This run uses the IHP SG13G2 PDK with a modified .lib file. The gates' delay, capacitance and power values were changed, so the results differ from those of the original IHP SG13G2. The other PDK files (.lef, .gds, wire RC) are unchanged.

===== src/rtl/mem_map_pkg.sv =====
// Address map, region/state enums and the pure address decode shared by the
// memory bus controller and anything else that needs to classify CPU addresses.
package mem_map_pkg;

    typedef enum logic [2:0] {
        RAM,
        ROM,
        KBD_DATA,
        KBD_STAT,
        UNMAPPED
    } region_e;

    typedef enum logic [1:0] {
        IDLE,
        ACCESS,
        RESP
    } state_e;

    localparam logic [15:0] KBD_DATA_ADDR = 16'hFE00;
    localparam logic [15:0] KBD_STAT_ADDR = 16'hFE01;
    localparam logic [7:0]  ROM_PAGE      = 8'hFF;

    function automatic region_e decode(input logic [15:0] addr);
        region_e region;
        region = UNMAPPED;
        if (!addr[15]) begin
            region = RAM;
        end else if (addr[15:8] == ROM_PAGE) begin
            region = ROM;
        end else if (addr == KBD_DATA_ADDR) begin
            region = KBD_DATA;
        end else if (addr == KBD_STAT_ADDR) begin
            region = KBD_STAT;
        end
        return region;
    endfunction

endpackage


===== src/rtl/kbd_fifo.sv =====
// Keyboard scancode FIFO: power-of-two depth, combinational head output,
// simultaneous push and pop allowed even when full.
module kbd_fifo #(
    parameter int DATA_W = 16,
    parameter int DEPTH  = 8
) (
    input  logic                     clk,
    input  logic                     rst,
    input  logic                     push,
    input  logic                     pop,
    input  logic [DATA_W-1:0]        din,
    output logic [DATA_W-1:0]        dout,
    output logic [$clog2(DEPTH):0]   count,
    output logic                     full,
    output logic                     empty
);
    localparam int AW = $clog2(DEPTH);
    localparam int CW = AW + 1;

    logic [DATA_W-1:0] mem [DEPTH];
    logic [AW-1:0]     wr_ptr_q, wr_ptr_d;
    logic [AW-1:0]     rd_ptr_q, rd_ptr_d;
    logic [CW-1:0]     count_q, count_d;
    logic              push_eff;
    logic              pop_eff;

    assign empty    = (count_q == '0);
    assign full     = (count_q == CW'(DEPTH));
    assign pop_eff  = pop && !empty;
    // A pop in the same cycle frees the slot, so a full FIFO still accepts.
    assign push_eff = push && (!full || pop_eff);
    assign dout     = mem[rd_ptr_q];
    assign count    = count_q;

    always_comb begin
        wr_ptr_d = wr_ptr_q;
        rd_ptr_d = rd_ptr_q;
        count_d  = count_q;
        if (push_eff) begin
            wr_ptr_d = wr_ptr_q + 1'b1;
        end
        if (pop_eff) begin
            rd_ptr_d = rd_ptr_q + 1'b1;
        end
        case ({push_eff, pop_eff})
            2'b10:   count_d = count_q + 1'b1;
            2'b01:   count_d = count_q - 1'b1;
            default: count_d = count_q;
        endcase
    end

    always_ff @(posedge clk or posedge rst) begin
        if (rst) begin
            wr_ptr_q <= '0;
            rd_ptr_q <= '0;
            count_q  <= '0;
        end else begin
            wr_ptr_q <= wr_ptr_d;
            rd_ptr_q <= rd_ptr_d;
            count_q  <= count_d;
        end
    end

    always_ff @(posedge clk) begin
        if (push_eff) begin
            mem[wr_ptr_q] <= din;
        end
    end

endmodule


===== src/rtl/memory_bus_ctrl.sv =====
// CPU memory bus controller: decodes RAM/ROM/keyboard regions, inserts
// per-region wait states and returns a one-cycle ready strobe.
module memory_bus_ctrl
    import mem_map_pkg::*;
#(
    parameter int DATA_W    = 16,
    parameter int RAM_WAIT  = 1,
    parameter int ROM_WAIT  = 0,
    parameter int KBD_DEPTH = 8
) (
    input  logic              clk,
    input  logic              rst,
    input  logic              req,
    input  logic              we,
    input  logic [15:0]       addr,
    input  logic [DATA_W-1:0] wdata,
    output logic              ready,
    output logic [DATA_W-1:0] rdata,
    output logic              fault,
    output logic [15:0]       ram_addr,
    output logic [DATA_W-1:0] ram_wdata,
    output logic              ram_we,
    output logic              ram_oe,
    input  logic [DATA_W-1:0] ram_rdata,
    output logic [15:0]       rom_addr,
    input  logic [DATA_W-1:0] rom_rdata,
    input  logic              kbd_valid,
    input  logic [DATA_W-1:0] kbd_data
);
    localparam int CW = $clog2(KBD_DEPTH) + 1;

    state_e            state_q, state_d;
    region_e           region_q, region_d;
    region_e           req_region;
    logic              we_q, we_d;
    logic [3:0]        wait_q, wait_d;
    logic [DATA_W-1:0] rdata_q, rdata_d;
    logic              fault_q, fault_d;
    logic              ready_q, ready_d;
    logic              overflow_q, overflow_d;
    logic [15:0]       ram_addr_q, ram_addr_d;
    logic [DATA_W-1:0] ram_wdata_q, ram_wdata_d;
    logic              ram_we_q, ram_we_d;
    logic              ram_oe_q, ram_oe_d;
    logic [15:0]       rom_addr_q, rom_addr_d;
    logic              ovf_clr;

    logic              capture;
    logic              fifo_pop;
    logic [DATA_W-1:0] fifo_dout;
    logic [CW-1:0]     fifo_count;
    logic              fifo_full;
    logic              fifo_empty;
    logic [DATA_W-1:0] stat_word;

    assign req_region = decode(addr);
    assign capture    = (state_q == ACCESS) && (wait_q == 4'd0);
    assign fifo_pop   = capture && (region_q == KBD_DATA) && !we_q;

    kbd_fifo #(
        .DATA_W (DATA_W),
        .DEPTH  (KBD_DEPTH)
    ) u_kbd_fifo (
        .clk   (clk),
        .rst   (rst),
        .push  (kbd_valid),
        .pop   (fifo_pop),
        .din   (kbd_data),
        .dout  (fifo_dout),
        .count (fifo_count),
        .full  (fifo_full),
        .empty (fifo_empty)
    );

    always_comb begin
        stat_word       = '0;
        stat_word[9:0]  = {7'(fifo_count), overflow_q, fifo_full, fifo_empty};
    end

    always_comb begin
        state_d     = state_q;
        region_d    = region_q;
        we_d        = we_q;
        wait_d      = wait_q;
        rdata_d     = rdata_q;
        fault_d     = fault_q;
        ready_d     = ready_q;
        ram_addr_d  = ram_addr_q;
        ram_wdata_d = ram_wdata_q;
        ram_we_d    = ram_we_q;
        ram_oe_d    = ram_oe_q;
        rom_addr_d  = rom_addr_q;
        ovf_clr     = 1'b0;

        case (state_q)
            IDLE: begin
                ready_d = 1'b0;
                rdata_d = '0;
                fault_d = 1'b0;
                if (req) begin
                    state_d  = ACCESS;
                    region_d = req_region;
                    we_d     = we;
                    wait_d   = 4'd0;
                    if (req_region == RAM) begin
                        wait_d      = 4'(RAM_WAIT);
                        ram_addr_d  = {1'b0, addr[15:1]};
                        ram_wdata_d = wdata;
                        ram_we_d    = we;
                        ram_oe_d    = !we;
                    end else if (req_region == ROM) begin
                        wait_d     = 4'(ROM_WAIT);
                        rom_addr_d = {8'h00, addr[7:0]};
                    end
                end
            end
            ACCESS: begin
                if (wait_q != 4'd0) begin
                    wait_d = wait_q - 4'd1;
                end else begin
                    state_d     = RESP;
                    ready_d     = 1'b1;
                    rdata_d     = '0;
                    fault_d     = 1'b0;
                    ram_addr_d  = '0;
                    ram_wdata_d = '0;
                    ram_we_d    = 1'b0;
                    ram_oe_d    = 1'b0;
                    rom_addr_d  = '0;
                    case (region_q)
                        RAM: begin
                            if (!we_q) rdata_d = ram_rdata;
                        end
                        ROM: begin
                            if (we_q) fault_d = 1'b1;
                            else      rdata_d = rom_rdata;
                        end
                        KBD_DATA: begin
                            if (we_q)             fault_d = 1'b1;
                            else if (!fifo_empty) rdata_d = fifo_dout;
                        end
                        KBD_STAT: begin
                            if (!we_q) rdata_d = stat_word;
                            ovf_clr = 1'b1;
                        end
                        default: fault_d = 1'b1;
                    endcase
                end
            end
            RESP: begin
                state_d = IDLE;
                ready_d = 1'b0;
                rdata_d = '0;
                fault_d = 1'b0;
            end
            default: state_d = IDLE;
        endcase

        // A dropped push in the clearing cycle must leave overflow set.
        overflow_d = ovf_clr ? 1'b0 : overflow_q;
        if (kbd_valid && fifo_full && !fifo_pop) begin
            overflow_d = 1'b1;
        end
    end

    always_ff @(posedge clk or posedge rst) begin
        if (rst) begin
            state_q     <= IDLE;
            region_q    <= UNMAPPED;
            we_q        <= 1'b0;
            wait_q      <= 4'd0;
            rdata_q     <= '0;
            fault_q     <= 1'b0;
            ready_q     <= 1'b0;
            overflow_q  <= 1'b0;
            ram_addr_q  <= '0;
            ram_wdata_q <= '0;
            ram_we_q    <= 1'b0;
            ram_oe_q    <= 1'b0;
            rom_addr_q  <= '0;
        end else begin
            state_q     <= state_d;
            region_q    <= region_d;
            we_q        <= we_d;
            wait_q      <= wait_d;
            rdata_q     <= rdata_d;
            fault_q     <= fault_d;
            ready_q     <= ready_d;
            overflow_q  <= overflow_d;
            ram_addr_q  <= ram_addr_d;
            ram_wdata_q <= ram_wdata_d;
            ram_we_q    <= ram_we_d;
            ram_oe_q    <= ram_oe_d;
            rom_addr_q  <= rom_addr_d;
        end
    end

    assign ready     = ready_q;
    assign rdata     = rdata_q;
    assign fault     = fault_q;
    assign ram_addr  = ram_addr_q;
    assign ram_wdata = ram_wdata_q;
    assign ram_we    = ram_we_q;
    assign ram_oe    = ram_oe_q;
    assign rom_addr  = rom_addr_q;

endmodule


===== config.mk =====
export PLATFORM = ihp-sg13g2
export DESIGN_NAME = memory_bus_ctrl
export DESIGN_NICKNAME = d
export VERILOG_FILES = /design/src/rtl/mem_map_pkg.sv /design/src/rtl/kbd_fifo.sv /design/src/rtl/memory_bus_ctrl.sv
export SDC_FILE = /design/constraint.sdc
export NUM_CORES = 1
export LEC_CHECK = 0
export BUFFER_PORTS_ARGS = -buffer_cell sg13g2_buf_2
export CAP_MARGIN = 20
export CORE_MARGIN = 35
export CORE_UTILIZATION = 52
export DETAILED_ROUTE_END_ITERATION = 7
export LIB_FILES = /design/modified/sg13g2_stdcell_typ_1p20V_25C.lib
export PLACE_DENSITY = 0.77
export SYNTH_ARGS = -nofsm -noshare
export SYNTH_HDL_FRONTEND = slang
export SYNTH_SLANG_ARGS = --single-unit

===== constraint.sdc =====
create_clock -name clk -period 2.5 [get_ports clk]
set_clock_uncertainty 0.1 [all_clocks]
set_input_delay 0.125 -clock clk [delete_from_list [all_inputs] [get_ports clk]]
set_output_delay 0.125 -clock clk [all_outputs]
set_load 0.01 [all_outputs]

===== ihp-sg13g2_excerpts/config.mk =====
# Excerpt of ihp-sg13g2/config.mk
# A value set with ?= is a default, which the design's own settings replace.
export DONT_USE_CELLS += \
sg13g2_lgcp_1 \
sg13g2_sighold \
sg13g2_slgcp_1 \
sg13g2_dfrbp_2
export CORE_MARGIN ?= 17.5
export PLACE_DENSITY ?= 0.65
export MIN_ROUTING_LAYER    ?= Metal2
export MAX_ROUTING_LAYER    ?= Metal5

===== ihp-sg13g2_excerpts/tech.lef =====
# Excerpt of ihp-sg13g2/lef/sg13g2_tech.lef
LAYER Metal2
  TYPE ROUTING ;
  DIRECTION VERTICAL ;
  PITCH 0.48 ;
  WIDTH 0.20 ;
END Metal2
LAYER Metal3
  TYPE ROUTING ;
  DIRECTION HORIZONTAL ;
  PITCH 0.42 ;
  WIDTH 0.20 ;
END Metal3
LAYER Metal4
  TYPE ROUTING ;
  DIRECTION VERTICAL ;
  PITCH 0.48 ;
  WIDTH 0.20 ;
END Metal4
LAYER Metal5
  TYPE ROUTING ;
  DIRECTION HORIZONTAL ;
  PITCH 0.42 ;
  WIDTH 0.20 ;
END Metal5
# Excerpt of ihp-sg13g2/lef/sg13g2_stdcell.lef
SITE CoreSite
  CLASS CORE ;
  SIZE 0.48 BY 3.78 ;
END CoreSite

===== ihp-sg13g2_excerpts/setRC.tcl =====
# Excerpt of ihp-sg13g2/setRC.tcl
# Resistance in kohm and capacitance in pF, per um of wire. Final timing uses extracted values instead.
set_layer_rc -layer Metal2 -resistance 2.53519E-03 -capacitance 1.69121E-04
set_layer_rc -layer Metal3 -resistance 1.54329E-03 -capacitance 1.82832E-04
set_layer_rc -layer Metal4 -resistance 6.31424E-04 -capacitance 1.66454E-04
set_layer_rc -layer Metal5 -resistance 6.84051E-04 -capacitance 8.57431E-05
set_wire_rc -signal -resistance 2.07259E-03 -capacitance 1.73072E-04
set_wire_rc -clock -resistance 2.48603E-03 -capacitance 1.44812E-04

===== ihp-sg13g2_excerpts/modified/cells.lib =====
/* modified .lib: these are not the original PDK's values */
/* An excerpt, not the whole library; the values are the modified ones that the flow read. Cells:
   for some kinds of gate, the type with the most instances after synthesis of the first run. It
   also covers part of the worst setup path after synthesis of the first run. Some of that path's
   arcs have their delay table, with only the index points near the path's slews and loads. Where
   several tables fit an arc's edges, the slowest sets its delay; tables that set no delay on this
   path are left out. Further tables are examples, with their first few index points only.
   Everything else is left out. */
/* /design/modified/sg13g2_stdcell_typ_1p20V_25C.lib (modified) */
library (sg13g2_stdcell_typ_1p20V_25C) {
  delay_model : table_lookup;
  capacitive_load_unit (1,pf);
  leakage_power_unit : "1pW";
  time_unit : "1ns";
  voltage_unit : "1V";
  input_threshold_pct_fall : 50;
  input_threshold_pct_rise : 50;
  nom_voltage : 1.2;
  output_threshold_pct_fall : 50;
  output_threshold_pct_rise : 50;
  slew_lower_threshold_pct_fall : 20;
  slew_lower_threshold_pct_rise : 20;
  slew_upper_threshold_pct_fall : 80;
  slew_upper_threshold_pct_rise : 80;
  power_lut_template (POWER_7x7ds1) {
    variable_1 : input_transition_time;
    variable_2 : total_output_net_capacitance;
  }
  lu_table_template (TIMING_DELAY_7x7ds1) {
    variable_1 : input_net_transition;
    variable_2 : total_output_net_capacitance;
  }
  power_lut_template (passive_POWER_7x1ds1) {
    variable_1 : input_transition_time;
  }
  cell (sg13g2_a21oi_1) {
    area : 9.072;
    cell_leakage_power : 67.5414;
    pin (Y) {
      direction : "output";
      function : "!((A1*A2)+B1)";
      timing () {
        related_pin : "A1";
        timing_sense : negative_unate;
        timing_type : combinational;
        cell_rise (TIMING_DELAY_7x7ds1) {
          index_1 ("0.0186, 0.0966, 0.174");
          index_2 ("0.001, 0.0234, 0.039");
          values ( \
            "0.0304916, 0.116157, 0.174678", \
            "0.0472211, 0.137255, 0.196052", \
            "0.0563788, 0.154994, 0.214539" \
          );
        }
      }
    }
    pin (A1) {
      direction : "input";
      capacitance : 0.00349615;
      rise_capacitance : 0.00346367;
      fall_capacitance : 0.00352863;
    }
    pin (A2) {
      direction : "input";
      capacitance : 0.00353741;
      rise_capacitance : 0.00359115;
      fall_capacitance : 0.00348367;
    }
    pin (B1) {
      direction : "input";
      capacitance : 0.00333882;
      rise_capacitance : 0.00342061;
      fall_capacitance : 0.00325704;
    }
  }
  cell (sg13g2_and2_1) {
    area : 9.072;
    cell_leakage_power : 151.371;
    pin (X) {
      direction : "output";
      function : "(A*B)";
      timing () {
        related_pin : "A";
        timing_sense : positive_unate;
        timing_type : combinational;
        cell_rise (TIMING_DELAY_7x7ds1) {
          index_1 ("0.0186, 0.0966");
          index_2 ("0.001, 0.0234");
          values ( \
            "0.0470712, 0.0959082", \
            "0.0699259, 0.119454" \
          );
        }
      }
    }
    pin (A) {
      direction : "input";
      capacitance : 0.00353416;
      rise_capacitance : 0.00353667;
      fall_capacitance : 0.00353163;
    }
    pin (B) {
      direction : "input";
      capacitance : 0.00352521;
      rise_capacitance : 0.0035994;
      fall_capacitance : 0.00345101;
    }
  }
  cell (sg13g2_buf_1) {
    area : 7.2576;
    cell_leakage_power : 125.761;
    pin (X) {
      direction : "output";
      function : "A";
    }
    pin (A) {
      direction : "input";
      capacitance : 0.00239919;
      rise_capacitance : 0.00243029;
      fall_capacitance : 0.00236809;
    }
  }
  cell (sg13g2_buf_16) {
    area : 45.36;
    pin (X) {
      direction : "output";
      function : "A";
      timing () {
        related_pin : "A";
        timing_sense : positive_unate;
        timing_type : combinational;
        cell_fall (TIMING_DELAY_7x7ds1) {
          index_1 ("0.0186, 0.0966");
          index_2 ("0.001, 0.3744");
          values ( \
            "0.0618604, 0.126969", \
            "0.0981539, 0.16453" \
          );
        }
      }
    }
    pin (A) {
      direction : "input";
      capacitance : 0.0180729;
      rise_capacitance : 0.0183759;
      fall_capacitance : 0.0177698;
    }
  }
  cell (sg13g2_buf_4) {
    area : 14.5152;
    pin (X) {
      direction : "output";
      function : "A";
      timing () {
        related_pin : "A";
        timing_sense : positive_unate;
        timing_type : combinational;
        cell_fall (TIMING_DELAY_7x7ds1) {
          index_1 ("0.0186, 0.0966");
          index_2 ("0.001, 0.0936");
          values ( \
            "0.0611957, 0.124113", \
            "0.0978482, 0.161754" \
          );
        }
      }
    }
    pin (A) {
      direction : "input";
      capacitance : 0.00392428;
      rise_capacitance : 0.00409075;
      fall_capacitance : 0.00375782;
    }
  }
  cell (sg13g2_dfrbpq_1) {
    area : 48.9888;
    cell_leakage_power : 505.411;
    pin (Q) {
      direction : "output";
      function : "IQ";
      timing () {
        related_pin : "CLK";
        timing_sense : non_unate;
        timing_type : rising_edge;
        cell_fall (TIMING_DELAY_7x7ds1) {
          index_1 ("0.0186, 0.0966");
          index_2 ("0.001, 0.0234");
          values ( \
            "0.161999, 0.219574", \
            "0.201489, 0.259196" \
          );
        }
      }
    }
    pin (CLK) {
      direction : "input";
      capacitance : 0.00382216;
      rise_capacitance : 0.0040977;
      fall_capacitance : 0.00350069;
      internal_power () {
        rise_power (passive_POWER_7x1ds1) {
          index_1 ("0.0186, 0.0966, 0.174");
          values ( \
            "0.00883744, 0.0085284, 0.00854952" \
          );
        }
      }
    }
    pin (D) {
      direction : "input";
      capacitance : 0.00195908;
      rise_capacitance : 0.00194515;
      fall_capacitance : 0.00197301;
    }
    pin (RESET_B) {
      direction : "input";
      capacitance : 0.00701959;
      rise_capacitance : 0.00703329;
      fall_capacitance : 0.00700816;
    }
    ff (IQ,IQN) {
      clear : "RESET_B'";
      clocked_on : "CLK";
      next_state : "D";
    }
  }
  cell (sg13g2_inv_1) {
    area : 5.4432;
    cell_leakage_power : 40.322;
    pin (Y) {
      direction : "output";
      function : "!(A)";
      timing () {
        related_pin : "A";
        timing_sense : negative_unate;
        timing_type : combinational;
        cell_rise (TIMING_DELAY_7x7ds1) {
          index_1 ("0.0186, 0.0966, 0.174");
          index_2 ("0.001, 0.0234, 0.039");
          values ( \
            "0.0201534, 0.083199, 0.125574", \
            "0.0390367, 0.124831, 0.168895", \
            "0.0484701, 0.157809, 0.207012" \
          );
        }
      }
    }
    pin (A) {
      direction : "input";
      capacitance : 0.00367034;
      rise_capacitance : 0.00373658;
      fall_capacitance : 0.00360411;
    }
  }
  cell (sg13g2_mux2_1) {
    area : 18.144;
    cell_leakage_power : 169.974;
    pin (X) {
      direction : "output";
      function : "(!S*A0)+(S*A1)";
      timing () {
        related_pin : "S";
        timing_sense : negative_unate;
        timing_type : combinational;
        when : "(A0 * !A1)";
        cell_rise (TIMING_DELAY_7x7ds1) {
          index_1 ("0.0186, 0.0966");
          index_2 ("0.001, 0.0234");
          values ( \
            "0.0751153, 0.120123", \
            "0.0967609, 0.141836" \
          );
        }
      }
      internal_power () {
        related_pin : "S";
        rise_power (POWER_7x7ds1) {
          index_1 ("0.0186, 0.0966, 0.174");
          index_2 ("0.001, 0.0234");
          values ( \
            "0.011346, 0.0118217", \
            "0.0112318, 0.0116834", \
            "0.0111928, 0.0115559" \
          );
        }
      }
    }
    pin (A0) {
      direction : "input";
      capacitance : 0.00375374;
      rise_capacitance : 0.00381106;
      fall_capacitance : 0.00369641;
    }
    pin (A1) {
      direction : "input";
      capacitance : 0.00389422;
      rise_capacitance : 0.00395132;
      fall_capacitance : 0.00383713;
    }
    pin (S) {
      direction : "input";
      capacitance : 0.00681792;
      rise_capacitance : 0.0068804;
      fall_capacitance : 0.00675544;
    }
  }
  cell (sg13g2_nand2_2) {
    area : 10.8864;
    pin (Y) {
      direction : "output";
      function : "!(A*B)";
      timing () {
        related_pin : "B";
        timing_sense : negative_unate;
        timing_type : combinational;
        cell_rise (TIMING_DELAY_7x7ds1) {
          index_1 ("0.0186, 0.0966, 0.174");
          index_2 ("0.001, 0.0468");
          values ( \
            "0.0241204, 0.0885182", \
            "0.0477972, 0.130834", \
            "0.0599754, 0.164685" \
          );
        }
      }
    }
    pin (A) {
      direction : "input";
      capacitance : 0.00598303;
      rise_capacitance : 0.00608212;
      fall_capacitance : 0.00588396;
    }
    pin (B) {
      direction : "input";
      capacitance : 0.00611305;
      rise_capacitance : 0.00636897;
      fall_capacitance : 0.00585713;
    }
  }
  cell (sg13g2_nand3_1) {
    area : 9.072;
    cell_leakage_power : 90.6722;
    pin (Y) {
      direction : "output";
      function : "!(A*B*C)";
    }
    pin (A) {
      direction : "input";
      capacitance : 0.00308135;
      rise_capacitance : 0.00311984;
      fall_capacitance : 0.00304287;
    }
    pin (B) {
      direction : "input";
      capacitance : 0.00322015;
      rise_capacitance : 0.00333295;
      fall_capacitance : 0.00310735;
    }
    pin (C) {
      direction : "input";
      capacitance : 0.00318771;
      rise_capacitance : 0.00331727;
      fall_capacitance : 0.00305816;
    }
  }
  cell (sg13g2_nor2b_1) {
    area : 9.072;
    cell_leakage_power : 119.837;
    pin (Y) {
      direction : "output";
      function : "!(A+!B_N)";
      timing () {
        related_pin : "A";
        timing_sense : negative_unate;
        timing_type : combinational;
        cell_rise (TIMING_DELAY_7x7ds1) {
          index_1 ("0.0186, 0.0966");
          index_2 ("0.001, 0.0234");
          values ( \
            "0.0226061, 0.107576", \
            "0.0372826, 0.13015" \
          );
        }
      }
    }
    pin (A) {
      direction : "input";
      capacitance : 0.00271884;
      rise_capacitance : 0.00278756;
      fall_capacitance : 0.00265011;
    }
    pin (B_N) {
      direction : "input";
      capacitance : 0.00210731;
      rise_capacitance : 0.0021354;
      fall_capacitance : 0.00207924;
    }
  }
  cell (sg13g2_o21ai_1) {
    area : 9.072;
    cell_leakage_power : 96.2464;
    pin (Y) {
      direction : "output";
      function : "!((A1+A2)*B1)";
      timing () {
        related_pin : "A1";
        timing_sense : negative_unate;
        timing_type : combinational;
        cell_rise (TIMING_DELAY_7x7ds1) {
          index_1 ("0.0186, 0.0966");
          index_2 ("0.001, 0.0234, 0.039");
          values ( \
            "0.0661731, 0.221391, 0.327674", \
            "0.0943948, 0.253472, 0.360035" \
          );
        }
      }
      internal_power () {
        related_pin : "B1";
        rise_power (POWER_7x7ds1) {
          index_1 ("0.0186, 0.0966");
          index_2 ("0.001, 0.0234");
          values ( \
            "0.00162257, 0.00211461", \
            "0.00147563, 0.00188848" \
          );
        }
      }
    }
    pin (A1) {
      direction : "input";
      capacitance : 0.00387728;
      rise_capacitance : 0.00398381;
      fall_capacitance : 0.00377076;
    }
    pin (A2) {
      direction : "input";
      capacitance : 0.00384169;
      rise_capacitance : 0.00405667;
      fall_capacitance : 0.00362671;
    }
    pin (B1) {
      direction : "input";
      capacitance : 0.00369107;
      rise_capacitance : 0.00379456;
      fall_capacitance : 0.00358759;
    }
  }
  cell (sg13g2_or2_1) {
    area : 9.072;
    cell_leakage_power : 110.299;
    pin (X) {
      direction : "output";
      function : "(A+B)";
    }
    pin (A) {
      direction : "input";
      capacitance : 0.00333281;
      rise_capacitance : 0.00332006;
      fall_capacitance : 0.00334556;
    }
    pin (B) {
      direction : "input";
      capacitance : 0.00310111;
      rise_capacitance : 0.0031711;
      fall_capacitance : 0.00303111;
    }
  }
  cell (sg13g2_or4_1) {
    area : 14.5152;
    pin (X) {
      direction : "output";
      function : "(A+B+C+D)";
      timing () {
        related_pin : "A";
        timing_sense : positive_unate;
        timing_type : combinational;
        cell_fall (TIMING_DELAY_7x7ds1) {
          index_1 ("0.0186, 0.0966");
          index_2 ("0.001, 0.0234");
          values ( \
            "0.124838, 0.183106", \
            "0.142382, 0.200636" \
          );
        }
      }
    }
    pin (A) {
      direction : "input";
      capacitance : 0.0034936;
      rise_capacitance : 0.00351138;
      fall_capacitance : 0.00347582;
    }
    pin (B) {
      direction : "input";
      capacitance : 0.00337115;
      rise_capacitance : 0.00341854;
      fall_capacitance : 0.00332378;
    }
    pin (C) {
      direction : "input";
      capacitance : 0.00332693;
      rise_capacitance : 0.00339575;
      fall_capacitance : 0.00325812;
    }
    pin (D) {
      direction : "input";
      capacitance : 0.00321609;
      rise_capacitance : 0.00335687;
      fall_capacitance : 0.00307531;
    }
  }
  cell (sg13g2_tiehi) {
    area : 7.2576;
    cell_leakage_power : 36.5816;
    pin (L_HI) {
      direction : "output";
      function : "1";
    }
  }
  cell (sg13g2_xnor2_1) {
    area : 14.5152;
    cell_leakage_power : 155.814;
    pin (Y) {
      direction : "output";
      function : "!(A^B)";
      timing () {
        related_pin : "A";
        timing_sense : non_unate;
        timing_type : combinational;
        cell_rise (TIMING_DELAY_7x7ds1) {
          index_1 ("0.0186, 0.0966, 0.174");
          index_2 ("0.001, 0.0234, 0.039");
          values ( \
            "0.041341, 0.141675, 0.210024", \
            "0.0622727, 0.166123, 0.234748", \
            "0.0752759, 0.187239, 0.256457" \
          );
        }
      }
    }
    pin (A) {
      direction : "input";
      capacitance : 0.00618397;
      rise_capacitance : 0.00622048;
      fall_capacitance : 0.00614746;
    }
    pin (B) {
      direction : "input";
      capacitance : 0.00559714;
      rise_capacitance : 0.00562057;
      fall_capacitance : 0.00557371;
    }
  }
}

# results with the modified .lib
# --- After elaboration in Yosys (flattened, before gate mapping) ---
# Memory sizes are Yosys's and may differ from the RTL's.
# Index checks and enable logic that the tools add are counted.
word_totals:
  register_bits: 89
  mem_bits_rw: 128
  n_memories: 1
  wordCells: 123
  output_inout_bits: 68
  inputBits: 85
classes:
  muxes: 51
  add_sub_neg: 5
  eq_ne: 18
  n_reduce_logical: 32
memory_table:
  columns: ["name", "words", "word_bits", "rd", "rd_clocked_by_memory_dff", "write_ports", "line_no", "source"]
  rows:
  - ["u_kbd_fifo.mem", 8, 16, 1, 0, 1, "kbd_fifo.sv:20", "logic [DATA_W-1:0] mem [DEPTH];"]
op_table:
  columns: ["cell", "count"]
  rows:
  - ["2-to-1 mux 16 bit", 13]
  - ["one-hot mux 16 bit (2 select lines)", 4]
  - ["one-hot mux 16 bit (4 select lines)", 1]
  - ["== test 16 bit (second input constant)", 2]
  - ["2-to-1 mux 1 bit", 16]
  - ["one-hot mux 4 bit (2 select lines)", 2]
  - ["2-to-1 mux 3 bit", 4]
  - ["!= test 2 bit (second input constant)", 5]
  - ["one-hot mux 1 bit (2 select lines)", 5]
  - ["== test 8 bit (second input constant)", 1]
  - ["logical NOT 4 bit", 2]
  - ["2-to-1 mux 4 bit", 2]
  - ["nonzero test 2 bit", 4]
  - ["subtractor 4 x 1 -> 4 bit (second input constant)", 2]
  - ["logical AND 1 bit", 7]
  - ["2-to-1 mux 7 bit", 1]
  - ["adder 3 x 1 -> 3 bit (second input constant)", 2]
  - ["== test 3 x 1 -> 1 bit (second input constant)", 2]
  - ["== test 3 x 2 -> 1 bit (second input constant)", 2]
  - ["logical NOT 3 bit", 2]
  - ["AND reduction 2 bit", 3]
  - ["OR reduction 2 bit", 3]
  - ["logical NOT 1 bit", 5]
  - ["AND reduction 5 bit", 1]
  - ["other kinds (12)", 15]

# --- Longest topological paths before layout ---
# Gate-level depths: netlist of the first run.
logic_depth:
  depth_word: 10
  ltp_mapped: 10
  depth_no_buf: 5

# --- Hierarchy ---
# Synthesis of the first run repeated with hierarchy kept, for this count alone.
hier_totals:
  hier_cells: 764
  area_unflattened_um2: 18263.0
modules_own_cells:
  columns: ["module", "cells_per_inst", "n_inst", "area_per_inst_um2"]
  rows:
  - ["kbd_fifo", 424, 1, 11916.9]
  - ["memory_bus_ctrl", 340, 1, 6346.1]

# --- Worst setup path before layout of the first run ---
# Ideal clock, no wire load.
synth_timing:
  kind: "register to register"
  startpoint: "register wait_q[0]"
  endpoint: "memory u_kbd_fifo.mem[6][10]"
  slack_ps: 1130
  arrival_time_ps: 1149
  path_stages_with_launch: 11
  required_time_ps: 2279
  path_cell_list: "dfrbpq_1 > buf_8 > or4_1 > buf_4 > or4_1 > buf_4 > nand2_2 > nand4_1 > buf_4 > buf_16 > mux2_1"
synth_between:
  elab_chain_len: 9
synth_lines:
  columns: ["item", "line_no", "source"]
  rows:
  - ["start, declared", "memory_bus_ctrl.sv:36", "logic [3:0] wait_q, wait_d;"]
  - ["start signal, assigned", "memory_bus_ctrl.sv:185", "wait_q <= wait_d;"]
  - ["logical NOT 4 bit", "memory_bus_ctrl.sv:57", "assign capture = (state_q == ACCESS) && (wait_q == 4'd0);"]
  - ["logical AND 1 bit", "memory_bus_ctrl.sv:57", null]
  - ["logical AND 1 bit (2 in series)", "memory_bus_ctrl.sv:58", "assign fifo_pop = capture && (region_q == KBD_DATA) && !we_q;"]
  - ["logical AND 1 bit", "kbd_fifo.sv:29", "assign pop_eff = pop && !empty;"]
  - ["logical OR 1 bit", "kbd_fifo.sv:31", "assign push_eff = push && (!full || pop_eff);"]
  - ["logical AND 1 bit", "kbd_fifo.sv:31", null]
  - ["2-to-1 mux 1 bit", "kbd_fifo.sv:65", "if (push_eff) begin"]
  - ["2-to-1 mux 1 bit (implied by the code)", "kbd_fifo.sv:66", "mem[wr_ptr_q] <= din;"]
  - ["end, declared", "kbd_fifo.sv:20", null]
# Every way passes these cells.

# --- Final worst setup path of the first run ---
layout_timing:
  startpoint: "register wait_q[0]"
  endpoint: "memory u_kbd_fifo.mem[0][3]"
# Same word-level chain as after synthesis.

# --- Cells and area after synthesis of the first run, for the excerpt's cell types ---
synth_cells_by_type:
  columns: ["lib_cell", "count", "total_area_um2"]
  rows:
  - ["dfrbpq_1", 208, 10189.7]
  - ["mux2_1", 163, 2957.5]
  - ["buf_1", 61, 442.7]
  - ["o21ai_1", 51, 462.7]
  - ["nand3_1", 33, 299.4]
  - ["a21oi_1", 32, 290.3]
  - ["nor2b_1", 31, 281.2]
  - ["inv_1", 26, 141.5]
  - ["and2_1", 16, 145.2]
  - ["buf_4", 11, 159.7]
  - ["xnor2_1", 5, 72.6]
  - ["or2_1", 4, 36.3]
  - ["or4_1", 3, 43.5]
  - ["buf_16", 1, 45.4]
  - ["nand2_2", 1, 10.9]
  - ["tiehi", 1, 7.3]
  - ["types not in the excerpt (17)", 138, 2358.0]
  - ["all cells", 785, 17943.7]

# --- Slew, load and delay along the worst setup path after synthesis of the first run ---
# Ideal clock, no wire load.
synth_path_start:
  kind: "register to register"
  launch_clock_arrival_ns: 0.0000
synth_arcs:
  columns: ["lib_cell", "arc", "edges", "input_slew_ns", "output_load_pF", "arc_delay_ns", "out_arrival_ns"]
  rows:
  - ["dfrbpq_1", "CLK -> Q", "rise -> fall", 0.0000, 0.0089, 0.1730, 0.1730]
  - ["buf_8", "A -> X", "fall -> fall", 0.0391, 0.0255, 0.0798, 0.2528]
  - ["or4_1", "A -> X", "fall -> fall", 0.0253, 0.0038, 0.1335, 0.3863]
  - ["buf_4", "A -> X", "fall -> fall", 0.0298, 0.0257, 0.0833, 0.4696]
  - ["or4_1", "B -> X", "fall -> fall", 0.0340, 0.0038, 0.1322, 0.6018]
  - ["buf_4", "A -> X", "fall -> fall", 0.0298, 0.0247, 0.0826, 0.6843]
  - ["nand2_2", "B -> Y", "fall -> rise", 0.0332, 0.0160, 0.0508, 0.7352]
  - ["nand4_1", "C -> Y", "rise -> fall", 0.0471, 0.0038, 0.1084, 0.8436]
  - ["buf_4", "A -> X", "fall -> fall", 0.0874, 0.0583, 0.1330, 0.9766]
  - ["buf_16", "A -> X", "fall -> fall", 0.0582, 0.0676, 0.0920, 1.0686]
  - ["mux2_1", "S -> X", "fall -> rise", 0.0291, 0.0020, 0.0799, 1.1486]
synth_path_end:
  arrival_time_ns: 1.1486
  required_time_ns: 2.2790
  slack_ns: 1.1304

# results with the modified .lib
==> reports/metrics.csv, run 1 <==
metric;value;unit
sequentialPowerShare;0.483;
core_region_area;0.0336;sq mm
crit_path_end_kind;flip-flop;
groute.usage.overall;0.0721;
cts_buffer_depth;3;
synth_top_flop_cell;dfrbpq_1;
metal3WireLength;16800;microns
metal2Wirelength;19400;microns
antenna_found_initial;0;
p_per_area;545;mW/mm^2
ys_ff_latch;208;
core.rowCount;48;
drt_drc_violations_left;0;
ctsHtreeMaxLevel;2;
combinationalPowerShare;0.279;
mappedNetlistArea;0.0179;sq mm
synthesized_area_divided_by_synthesized_cell_count;22.9;sq um
clock.fmax;546;MHz
path_max_fanout;8;
clockRootBuffer;buf_8;
clock_power_share;0.238;
ios;153;
intPower;9.02;mW
detail_route.iter0.violations;297;
synth_compound_area_frac;0.0557;
via_count_of_the_routed_design;6809;
dr.pass1.iters;4;
setup_tns;0;ns
power.share.switching;0.261;
result_of_the_run;finished, final reports clean;
slew_headroom;0.807;
ys.warnings.count;1;
combinational_family_with_the_most_area_after_synthesis;multiplexers;
setup_ws_final;0.668;ns
post_synth_num_cell_types;33;
worst_setup_hold_path_clk_slew;0.03;ns
critPathRequiredTime;2.58;ns
wire_per_inst;32.0;microns
routability_congestion_estimate_from_global_placement;0.589;
synth_simple_gate_area_frac;0.0760;
grt_max_degree;9;
grt_setup_unrepaired;no;
final-seq-area;0.0102;sq mm
final_setup_violation_count;0;
cts_tree;done;
clk_latency;0.30;ns
area_growth;24.7;%
power.leakage;663;nW
floorplan.die.height;256;microns
wl_metal4;720;microns
final_antenna_net_count;0;
finalHoldViolCount;0;
switching_power;3.19;mW
global_route.overflow_total;0;
die-width;256;microns
drt-total-wl;36900;microns
min-delay-path-class;input pin to flip-flop;
postCtsSetupBuffers;0;
start_kind;flip-flop;
grt_pass1_vias;7258;
synth-xor-area-share;0.00647;
final_layout_size_suffix_gt1_frac;0.157;
dp_hpwl;27300;microns
netlist_instances;785;
final_period_minus_worst_setup_slack;1.83;ns
vdd_drop_max;8.46;mV
detail_route.vias_per_cell;5.91;
finalNetCount;1238;
grt_pass1_wl;54600;microns
place.port_buffers;143;
num-fill-cells;1459;
multiInputGateArea;0.00666;sq mm
fanout_violations;0;
cts_made_buffers;31;
sequential_fraction_of_the_synthesis_area;0.568;
muxShareOfSynthArea;0.233;
floorplan.initialDensity;0.534;
n_tap_cell;0;
min_period_over_period;0.733;
timing.setup.critical_path_class;flip-flop to flip-flop;
topRoutingLayerUsed;Metal5;
arr_time_crit_path;1.91;ns
max-cap-violations;0;
timing_worst_slew_pin_value;0.483;ns
clock_sinks;208;
dieArea;0.0654;sq mm
pre_cts_slack;0.668;ns
ant_diodes;0;
drv_slew;0;
per-layer routing:
layer / up-vias / track usage
Metal1: 3571 / -
Metal2: 3112 / 0.178
Metal3: 122 / 0.116
Metal4: 4 / 0.0000652
Metal5: - / 0
power by group through the flow:
stage / registers, mW / clock network (mW) / logic [mW]
2_1_floorplan: 5.76 / 0 / 2.56
3_3_place_gp: 5.89 / 0 / 3.17
3_5_place_dp: 5.93 / 0 / 3.24
4_1_cts: 5.90 / 2.93 / 3.38
5_1_grt: 6.02 / 3.03 / 3.67
6_report: 5.90 / 2.90 / 3.40
metrics by stage:
stage / hold slack, ns / power, mW / area, sq um / util / std cells
final: 0.0359 / 12.2 / 22400 / 0.666 / 1153
after global routing: 0.0310 / 12.7 / 22400 / 0.666 / 1153
after CTS: 0.0188 / 12.2 / 22400 / 0.666 / 1153
after detailed placement: 0.154 / 9.17 / 19900 / 0.591 / 1051
after global placement: 0.152 / 9.05 / 19900 / 0.591 / 1051
after floorplan: 0.125 / 8.32 / 18900 / - / 920
cell families after synthesis:
| family | Yosys count |
|---|---|
| simple gates | 150 |
| flops | 208 |
| mux | 195 |
| xor+xnor | 8 |
| buf+inv | 117 |
| compound gates | 105 |
| other cells | 2 |
path summary, 6_finish.rpt:
path	startpoint	endpoint	slack (ns)	depth (start not counted)
setup reg to reg	wait_q[0]$_DFFE_PP0P_	u_kbd_fifo.mem[0][3]$_DFFE_PP_	0.67	7
hold / removal	rom_rdata[6]	rdata[6]$_DFFE_PP0P_	0.04	5
hold reg to reg	ram_addr[14]$_DFFE_PP0P_	ram_addr[14]$_DFFE_PP0P_	0.16	1
max in group asynchronous	rst	ram_addr[7]$_DFFE_PP0P_	1.51	5
min in group asynchronous	rst	rdata[11]$_DFFE_PP0P_	0.09	2
setup / recovery	wait_q[0]$_DFFE_PP0P_	u_kbd_fifo.mem[0][3]$_DFFE_PP_	0.67	7
critical path: stages, from the launching register on:
cell      delay (ns)
dfrbpq_1        0.25
or4_1           0.23
or4_1           0.18
buf_1           0.14
nand2_2         0.09
nand3_1         0.29
buf_1           0.30
mux2_1          0.12
final cells by class:
cell class,instances,area share
flip-flops and latches,208,0.455
multi-input cells,458,0.297
repair buffers,291,0.134
clock buffers,33,0.0620
tie cells,137,0.0444
inverters,26,0.00632
sequential cells by signal (all words and copies together) (netlist names), 2 cells and up:
name and cells:
u_kbd_fifo.count 4, region_q 3, ram_wdata 16, u_kbd_fifo.mem 128, rdata 16, ram_addr 15
u_kbd_fifo.rd_ptr_q 3, state_q 2, wait_q 4, rom_addr 8, u_kbd_fifo.wr_ptr_q 3
placed cells by master (no fill, tap or decap), drive strengths merged:
cell and n:
nand3b 3, o21ai 51, tielo 9, nand2 18, nor2b 31, a21oi 33, xnor2 5, dlygate4sd3 69
nor4 6, dfrbpq 208, nor3 8, buf 255, a22oi 19, and2 16, inv 26, or4 3
nand4 6, xor2 3, or2 4, nand3 33, tiehi 128, a21o 2, nand2b 4, mux2 163
nor2 15, or3 1, and3 2, mux4 32
Yosys cell counts, types with 3 or more instances:
cell,count,area share
a21oi_1,32,0.016
a22oi_1,19,0.011
and2_1,16,0.0081
buf_1,61,0.025
buf_2,9,0.0046
buf_4,11,0.0089
buf_8,9,0.012
dfrbpq_1,208,0.57
inv_1,26,0.0079
mux2_1,163,0.16
mux4_1,32,0.068
nand2_1,17,0.0069
nand2b_1,4,0.0020
nand3_1,33,0.017
nand3b_1,3,0.0021
nand4_1,6,0.0036
nor2_1,15,0.0061
nor2b_1,31,0.016
nor3_1,8,0.0040
nor4_1,6,0.0036
o21ai_1,51,0.026
or2_1,4,0.0020
or4_1,3,0.0024
xnor2_1,5,0.0040
xor2_1,3,0.0024
repair_timing:
action / 4_1_cts / 5_1_grt
resized for setup: 0 / 0
hold buffers: 69 / 0
endpoints found under the hold margin: 186 / 0
(Power assumes the default switching activity.)
==> run 2: changes to the inputs <==
==> constraint.sdc (replaced) <==
create_clock -name clk -period 1.5 [get_ports clk]
set_clock_uncertainty 0.1 [all_clocks]
set_input_delay 0.075 -clock clk [delete_from_list [all_inputs] [get_ports clk]]
set_output_delay 0.075 -clock clk [all_outputs]
set_load 0.01 [all_outputs]
# results with the modified .lib
==> run 2 against run 1 <==
Combinational power increased by 69%. Worst setup slack worse by 0.59 ns. Die area is the same. Utilization up 1.4 points. Total power up 67%. First-iteration DRC count up 29%. Via count is 1.9% higher. Critical path type unchanged. Largest cell class unchanged. Highest routed layer unchanged.
==> reports/metrics.csv, run 2 (same netlist as run 1, synthesis figures left out) <==
metric;value;unit;change
result_of_the_run;finished, final reports clean;;
drv_slew;0;;unchanged
detail_route.vias_per_cell;5.87;;-0.55%
ctsHtreeMaxLevel;2;;unchanged
timing_worst_slew_pin_value;0.278;ns;-0.206 ns
grt_pass1_vias;7217;;-0.56%
global_route.overflow_total;0;;unchanged
worst_r2r_path_depth;6;;-1
cpMaxStageDelayCell;dfrbpq_1;;
ant_diodes;0;;unchanged
groute.usage.overall;0.0728;;+0.000711
wire_per_inst;31.6;microns;-1.3%
slew_headroom;0.889;;+0.0820
registers.top_by_ff_count;u_kbd_fifo.mem;;
via_count_of_the_routed_design;6936;;+1.9%
hold-path-cell-count;5;;unchanged
area_growth;27.4;%;
clock_power_share;0.238;;about the same
combinationalPowerShare;0.282;;+0.003
grt_setup_unrepaired;no;;
cts_buffer_depth;3;;unchanged
dp_hpwl;27700;microns;+1.2%
post_dp_cell_area;0.0203;sq mm;+2.0%
switching_power;5.32;mW;+67%
startpoint;wait_q[1]$_DFFE_PP0P_;;
metal2Wirelength;19900;microns;+2.1%
clock.fmax;705;MHz;+29%
final_antenna_net_count;0;;unchanged
core.rowCount;48;;unchanged
fanout_violations;0;;unchanged
grt_max_degree;9;;unchanged
min-delay-path-class;input pin to flip-flop;;
cts_tree;done;;
min_period_over_period;0.946;;+0.213
final_layout_size_suffix_gt1_frac;0.180;;+0.0225
timing.critical_path.cells;or4_1 -> or4_1 -> buf_1 -> or2_1 -> buf_1 -> o21ai_1;;
core_region_area;0.0336;sq mm;unchanged
arr_time_crit_path;1.46;ns;-0.45 ns
n_tap_cell;0;;unchanged
number_of_placed_instances_taps_included;1074;;+2.2%
mostFrequentLayoutCells;dfrbpq_1, mux2_1, buf_2, tiehi, dlygate4sd3_1;;
finalHoldViolCount;0;;unchanged
sequentialPowerShare;0.480;;-0.003
vdd_drop_max;13.9;mV;+64%
dr.pass1.iters;4;;unchanged
design_area;0.0229;sq mm;+2.2%
drt_drc_violations_left;0;;unchanged
worst_r2r_startpoint;wait_q[1]$_DFFE_PP0P_;;
metal3WireLength;16800;microns;+0.36%
worstSetupPathDepth;6;;-1
start_kind;flip-flop;;
crit_path_end_kind;flip-flop;;
floorplan.initialDensity;0.534;;unchanged
wl_metal4;675;microns;-6.3%
hold_path_startpoint;rom_rdata[3];;
timing.setup.critical_path_class;flip-flop to flip-flop;;
drt-total-wl;37400;microns;+1.1%
power.share.switching;0.261;;about the same
intPower;15.1;mW;+67%
die-width;256;microns;unchanged
critical_path.max_stage_delay;0.22;ns;-0.08 ns
cts_made_buffers;31;;unchanged
antenna_found_initial;0;;unchanged
final_period_minus_worst_setup_slack;1.42;ns;-0.413 ns
final.hold.worst_slack;0.00627;ns;-0.0297 ns
cp_buf_inv_count;2;;unchanged
place.port_buffers;143;;unchanged
reg2reg_slack;0.08;ns;-0.59 ns
power.leakage;662;nW;-0.23%
path_max_fanout;8;;unchanged
clock_sinks;208;;unchanged
topRoutingLayerUsed;Metal5;;
finalNetCount;1266;;+2.3%
critPathRequiredTime;1.55;ns;-1.03 ns
routability_congestion_estimate_from_global_placement;0.585;;-0.71%
max-cap-violations;0;;unchanged
floorplan.die.height;256;microns;unchanged
detail_route.iter0.violations;384;;+29%
timing.critical_path.max_delay_family;simple AND/OR/NAND/NOR gates;;
critPathCapture;rdata[8]$_DFFE_PP0P_;;
number_of_flip_flops_under_the_largest_register_name;128;;unchanged
ios;153;;unchanged
dieArea;0.0654;sq mm;unchanged
most_frequent_standard_cell_in_the_layout_excluding_fill_and_tap_cells;dfrbpq_1;;
p_per_area;893;mW/mm^2;+64%
non_filler_cells_in_the_finished_layout;1181;;+2.4%
final_setup_violation_count;0;;unchanged
grt_pass1_wl;54800;microns;+0.29%
worst_setup_hold_path_clk_slew;0.03;ns;about the same
setup_tns;0;ns;unchanged
post-route-util;0.680;;+0.0144
reg2reg_to;rdata[8]$_DFFE_PP0P_;;
clockRootBuffer;buf_8;;
clk_latency;0.30;ns;about the same
run 2: changes by cell type in the layout (fill, tap and decap cells not counted), sizes merged:
cell,delta
buf,+23
dlygate4sd3,+5
run 2: cell type report:
class | count | area (sq um)
Inverter | 26 | 143
Fill cell | 1394 | 10800
Multi-Input combinational cell | 458 | 6660
Sequential cell | 208 | 10200
Timing Repair Buffer | 319 | 3490
Clock buffer | 33 | 1390
Tie cell | 137 | 994
run 2: metrics by stage:
step / worst slack, ns / total power [mW]
6_report: 0.0809 / 20.4
5_1_grt: 0.00926 / 21.3
3_3_place_gp: 0.144 / 15.2
2_1_floorplan: 0.130 / 13.9
4_1_cts: 0.103 / 20.4
3_5_place_dp: 0.116 / 15.4
run 2: power groups by stage:
stage	logic (mW)	clock network (mW)	registers, mW
final	5.76	4.85	9.80
after global routing	6.20	5.06	10.0
after CTS	5.74	4.88	9.81
after detailed placement	5.56	0	9.85
after global placement	5.45	0	9.78
after floorplan	4.27	0	9.59
run 2: worst min-delay path by stage:
stage	to
floorplan	we_q$_DFFE_PP0P_
global placement	we_q$_DFFE_PP0P_
detailed placement	we_q$_DFFE_PP0P_
CTS	rdata[2]$_DFFE_PP0P_
global route	rdata[3]$_DFFE_PP0P_
finish	rdata[3]$_DFFE_PP0P_
run 2: repair_timing:
item | in CTS | in global routing
resized for setup | 0 | 0
setup buffers | 0 | 0
hold buffers | 74 | 0
endpoints found under the hold margin | 192 | 0
run 2: worst register-to-register path, stage by stage (launching register included):
cell,delay (ns)
dfrbpq_1,0.22
or4_1,0.17
or4_1,0.19
buf_1,0.14
or2_1,0.13
buf_1,0.16
o21ai_1,0.15
run 2: layer usage:
metal   up-vias  track usage
Metal1     3634            -
Metal3      124        0.117
Metal4        2     0.000587
Metal2     3176        0.180
Metal5        -            0
==> run 3: changes to the inputs <==
--- a/config.mk
+++ b/config.mk
@@ -5,13 +5,14 @@
 export SDC_FILE = /design/constraint.sdc
 export NUM_CORES = 1
 export LEC_CHECK = 0
+export ABC_AREA = 1
 export BUFFER_PORTS_ARGS = -buffer_cell sg13g2_buf_2
 export CAP_MARGIN = 20
 export CORE_MARGIN = 35
 export CORE_UTILIZATION = 52
 export DETAILED_ROUTE_END_ITERATION = 7
 export LIB_FILES = /design/modified/sg13g2_stdcell_typ_1p20V_25C.lib
-export PLACE_DENSITY = 0.77
+export PLACE_DENSITY = 0.76
 export SYNTH_ARGS = -nofsm -noshare
 export SYNTH_HDL_FRONTEND = slang
 export SYNTH_SLANG_ARGS = --single-unit
# results with the modified .lib
==> run 3 against run 2 <==
Register-to-register slack got worse by 0.02 ns. Via count rose by 35%. Critical path depth rose by 4. Synthesized cell count rose by 47%. First-iteration DRC count rose by 65%. Sequential cell count did not move. Design area rose by 3.5%. Worst setup slack got worse by 0.025 ns. Sequential power fell by 0.8%. Combinational power rose by 10%. Highest routed layer unchanged.
==> reports/metrics.csv, run 3 <==
metric;value;unit;change
grt_setup_unrepaired;yes;;
synth_top_cell_by_area;dfrbpq_1;;
num-fill-cells;1579;;+13%
routability_congestion_estimate_from_global_placement;0.552;;-5.6%
finalHoldViolCount;0;;unchanged
via_count_of_the_routed_design;9394;;+35%
grt_pass1_wl;67200;microns;+23%
start_kind;flip-flop;;
final-seq-area;0.0102;sq mm;unchanged
number_of_flip_flops_under_the_largest_register_name;128;;unchanged
final_antenna_net_count;0;;unchanged
crit_path_end_kind;flip-flop;;
most_frequent_standard_cell_in_the_layout_excluding_fill_and_tap_cells;nor2_1;;
drt_drc_violations_left;0;;unchanged
final_layout_size_suffix_gt1_frac;0.152;;-0.0272
floorplan.initialDensity;0.538;;+0.00462
cpMaxStageDelayCell;dlygate4sd3_1;;
power.leakage;628;nW;-5.2%
timing_worst_slew_pin_value;0.317;ns;+0.0395 ns
post_synth_num_cell_types;32;;-3.0%
critPathRequiredTime;1.57;ns;+0.02 ns
cp_buf_inv_count;3;;+1
grt_pass1_vias;9338;;+29%
timing.setup.critical_path_class;flip-flop to flip-flop;;
ios;153;;unchanged
path_common_cell;a21oi_1;;
mappedNetlistArea;0.0183;sq mm;+1.9%
drt-total-wl;45200;microns;+21%
synth_top_area_share;0.557;;-0.0107
area_growth;29.3;%;
floorplan.die.height;258;microns;+0.69%
wire_per_inst;28.2;microns;-11%
dp_hpwl;32900;microns;+19%
final_period_minus_worst_setup_slack;1.44;ns;+0.0247 ns
fanout_violations;0;;unchanged
clk_latency;0.30;ns;about the same
arr_time_crit_path;1.52;ns;+0.06 ns
registers.top_by_ff_count;u_kbd_fifo.mem;;
mostFrequentLayoutCells;nor2_1, dfrbpq_1, a21oi_1, buf_2, inv_1;;
n_tap_cell;0;;unchanged
dr.pass1.iters;5;;+1
slew_headroom;0.874;;-0.0158
p_per_area;886;mW/mm^2;-0.77%
final_setup_violation_count;0;;unchanged
core.rowCount;48;;unchanged
setup_tns;0;ns;unchanged
vdd_drop_max;13.0;mV;-6.5%
cts_buffer_depth;3;;unchanged
drv_slew;0;;unchanged
ys.warnings.count;1;;unchanged
startpoint;wait_q[0]$_DFFE_PP0P_;;
post-synth-top-count-cell;nor2_1;;
groute.layer.metal4.usage;0.00765;;+0.00706
post_synth_main_area_contributors;dfrbpq_1, a21oi_1, nor2_1;;
groute.usage.overall;0.0874;;+0.0146
cts_tree;done;;
min-delay-path-class;input pin to flip-flop;;
use_metal3;0.130;;+0.0126
global_route.overflow_total;0;;unchanged
sequential_fraction_of_the_synthesis_area;0.557;;-0.0107
core_region_area;0.0340;sq mm;+1.0%
synthesized_area_divided_by_synthesized_cell_count;15.9;sq um;-30%
clockRootBuffer;buf_8;;
multiInputGateArea;0.00655;sq mm;-1.6%
timing.critical_path.cells;nor3_2 -> nand2_2 -> buf_1 -> nor2_1 -> a21oi_1 -> nor2_2 -> inv_4 -> a21oi_1 -> dlygate4sd3_1 -> a21oi_1;;
finalNetCount;1687;;+33%
use_metal2;0.223;;+0.0429
clock_sinks;208;;unchanged
yosys-top-cells-count;nor2_1, dfrbpq_1, a21oi_1, inv_1, nor2b_1;;
timing.critical_path.max_delay_family;buffers and inverters;;
dieArea;0.0663;sq mm;+1.4%
hold_path_startpoint;rom_rdata[11];;
grt_busiest_layer;Metal2;;
fin_total_pwr;20.9;mW;+2.7%
cts_made_buffers;31;;unchanged
synth_top_flop_cell;dfrbpq_1;;
worst_r2r_startpoint;wait_q[0]$_DFFE_PP0P_;;
max-cap-violations;0;;unchanged
ys_ff_latch;208;;unchanged
ant_diodes;0;;unchanged
grt_max_degree;9;;unchanged
critical_path.max_stage_delay;0.38;ns;+0.16 ns
detail_route.vias_per_cell;5.86;;-0.15%
netlist_instances;1151;;+47%
clock.fmax;693;MHz;-1.7%
worst_setup_hold_path_clk_slew;0.03;ns;about the same
path_max_fanout;7;;-1
place.port_buffers;143;;unchanged
die-width;258;microns;+0.69%
detail_route.iter0.violations;632;;+65%
result_of_the_run;finished, final reports clean;;
antenna_found_initial;0;;unchanged
ctsHtreeMaxLevel;2;;unchanged
min_period_over_period;0.963;;+0.0165
-- run 3: cell types whose count changed in the layout (fill, tap and decap cells not counted), sizes merged, moves of 19 or more --
cell / before / now
a21oi: 33 / 196
nand3: 33 / 1
nor2b: 31 / 89
mux4: 32 / 0
and3: 2 / 21
nor3: 8 / 84
nor2: 15 / 253
o21ai: 51 / 3
nor4: 6 / 35
inv: 26 / 137
mux2: 163 / 1
-- run 3: power breakdown --
| group | total [mW] | switching [mW] | internal, mW |
|---|---|---|---|
| Combinational | 6.34 | 3.96 | 2.38 |
| Clock | 4.89 | 1.86 | 3.03 |
| Sequential | 9.72 | 0.973 | 8.74 |
| Total | 20.9 | 6.79 | 14.2 |
-- run 3: what timing repair did --
item,CTS,global route
resized for setup,1,18
hold buffers,93,0
setup endpoints to repair,4,53
endpoints found under the hold margin,195,0
pin swaps,1,2
setup buffers,1,4
-- run 3: per-stage QoR --
step	util	area, sq um	hold slack [ns]	cells	setup WS (ns)
3_5_place_dp	0.608	20700	0.143	1473	-0.0706
6_report	0.696	23700	0.0210	1602	0.0562
4_1_cts	0.694	23600	0.00461	1600	0.0232
2_1_floorplan	-	19300	0.0649	1286	0.151
5_1_grt	0.696	23700	0.0262	1602	-0.0215
3_3_place_gp	0.608	20700	0.140	1471	0.150
-- run 3: area by class of cell --
cell class	count	area share
flip-flops and latches	208	0.431
multi-input cells	733	0.277
repair buffers	354	0.159
clock buffers	33	0.0587
tie cells	137	0.0420
inverters	137	0.0324
-- run 3: final timing paths --
path                                       endpoint  slack (ns)  depth (start not counted)
max reg2reg                 rom_addr[5]$_DFFE_PP0P_        0.06                         10
min reg2reg                ram_addr[14]$_DFFE_PP0P_        0.17                          1
min in group asynchronous  ram_addr[13]$_DFFE_PP0P_        0.35                          3
max in group asynchronous     rdata[15]$_DFFE_PP0P_        0.51                          5
max                         rom_addr[5]$_DFFE_PP0P_        0.06                         10
min                           rdata[11]$_DFFE_PP0P_        0.02                          6
-- run 3: worst reg2reg max path, delay by kind of cell (launching register included) --
| family | cells | stage delay, ns |
|---|---|---|
| and+or+nand+nor | 4 | 0.34 |
| DFF | 1 | 0.21 |
| buffers and inverters | 3 | 0.55 |
| AOI/OAI and AO/OA | 3 | 0.12 |
-- run 3: logic make-up (layout without fill, tap and decap cells) --
| family | Yosys count | count (layout) | synth area share |
|---|---|---|---|
| other | 2 | 137 | 0.000794 |
| flip-flops | 208 | 208 | 0.557 |
| AND/OR/NAND/NOR | 503 | 503 | 0.235 |
| multiplexers | 1 | 1 | 0.000992 |
| AO/OA/AOI/OAI | 224 | 224 | 0.115 |
| XOR/XNOR | 5 | 5 | 0.00397 |
| buffers and inverters | 208 | 524 | 0.0865 |
-- run 3: layer usage --
| layer | routed length (microns) | part of all wire |
|---|---|---|
| Metal2 | 23500 | 0.52 |
| Metal3 | 18700 | 0.41 |
| Metal4 | 2930 | 0.065 |
| Metal5 | 44 | 0.00097 |
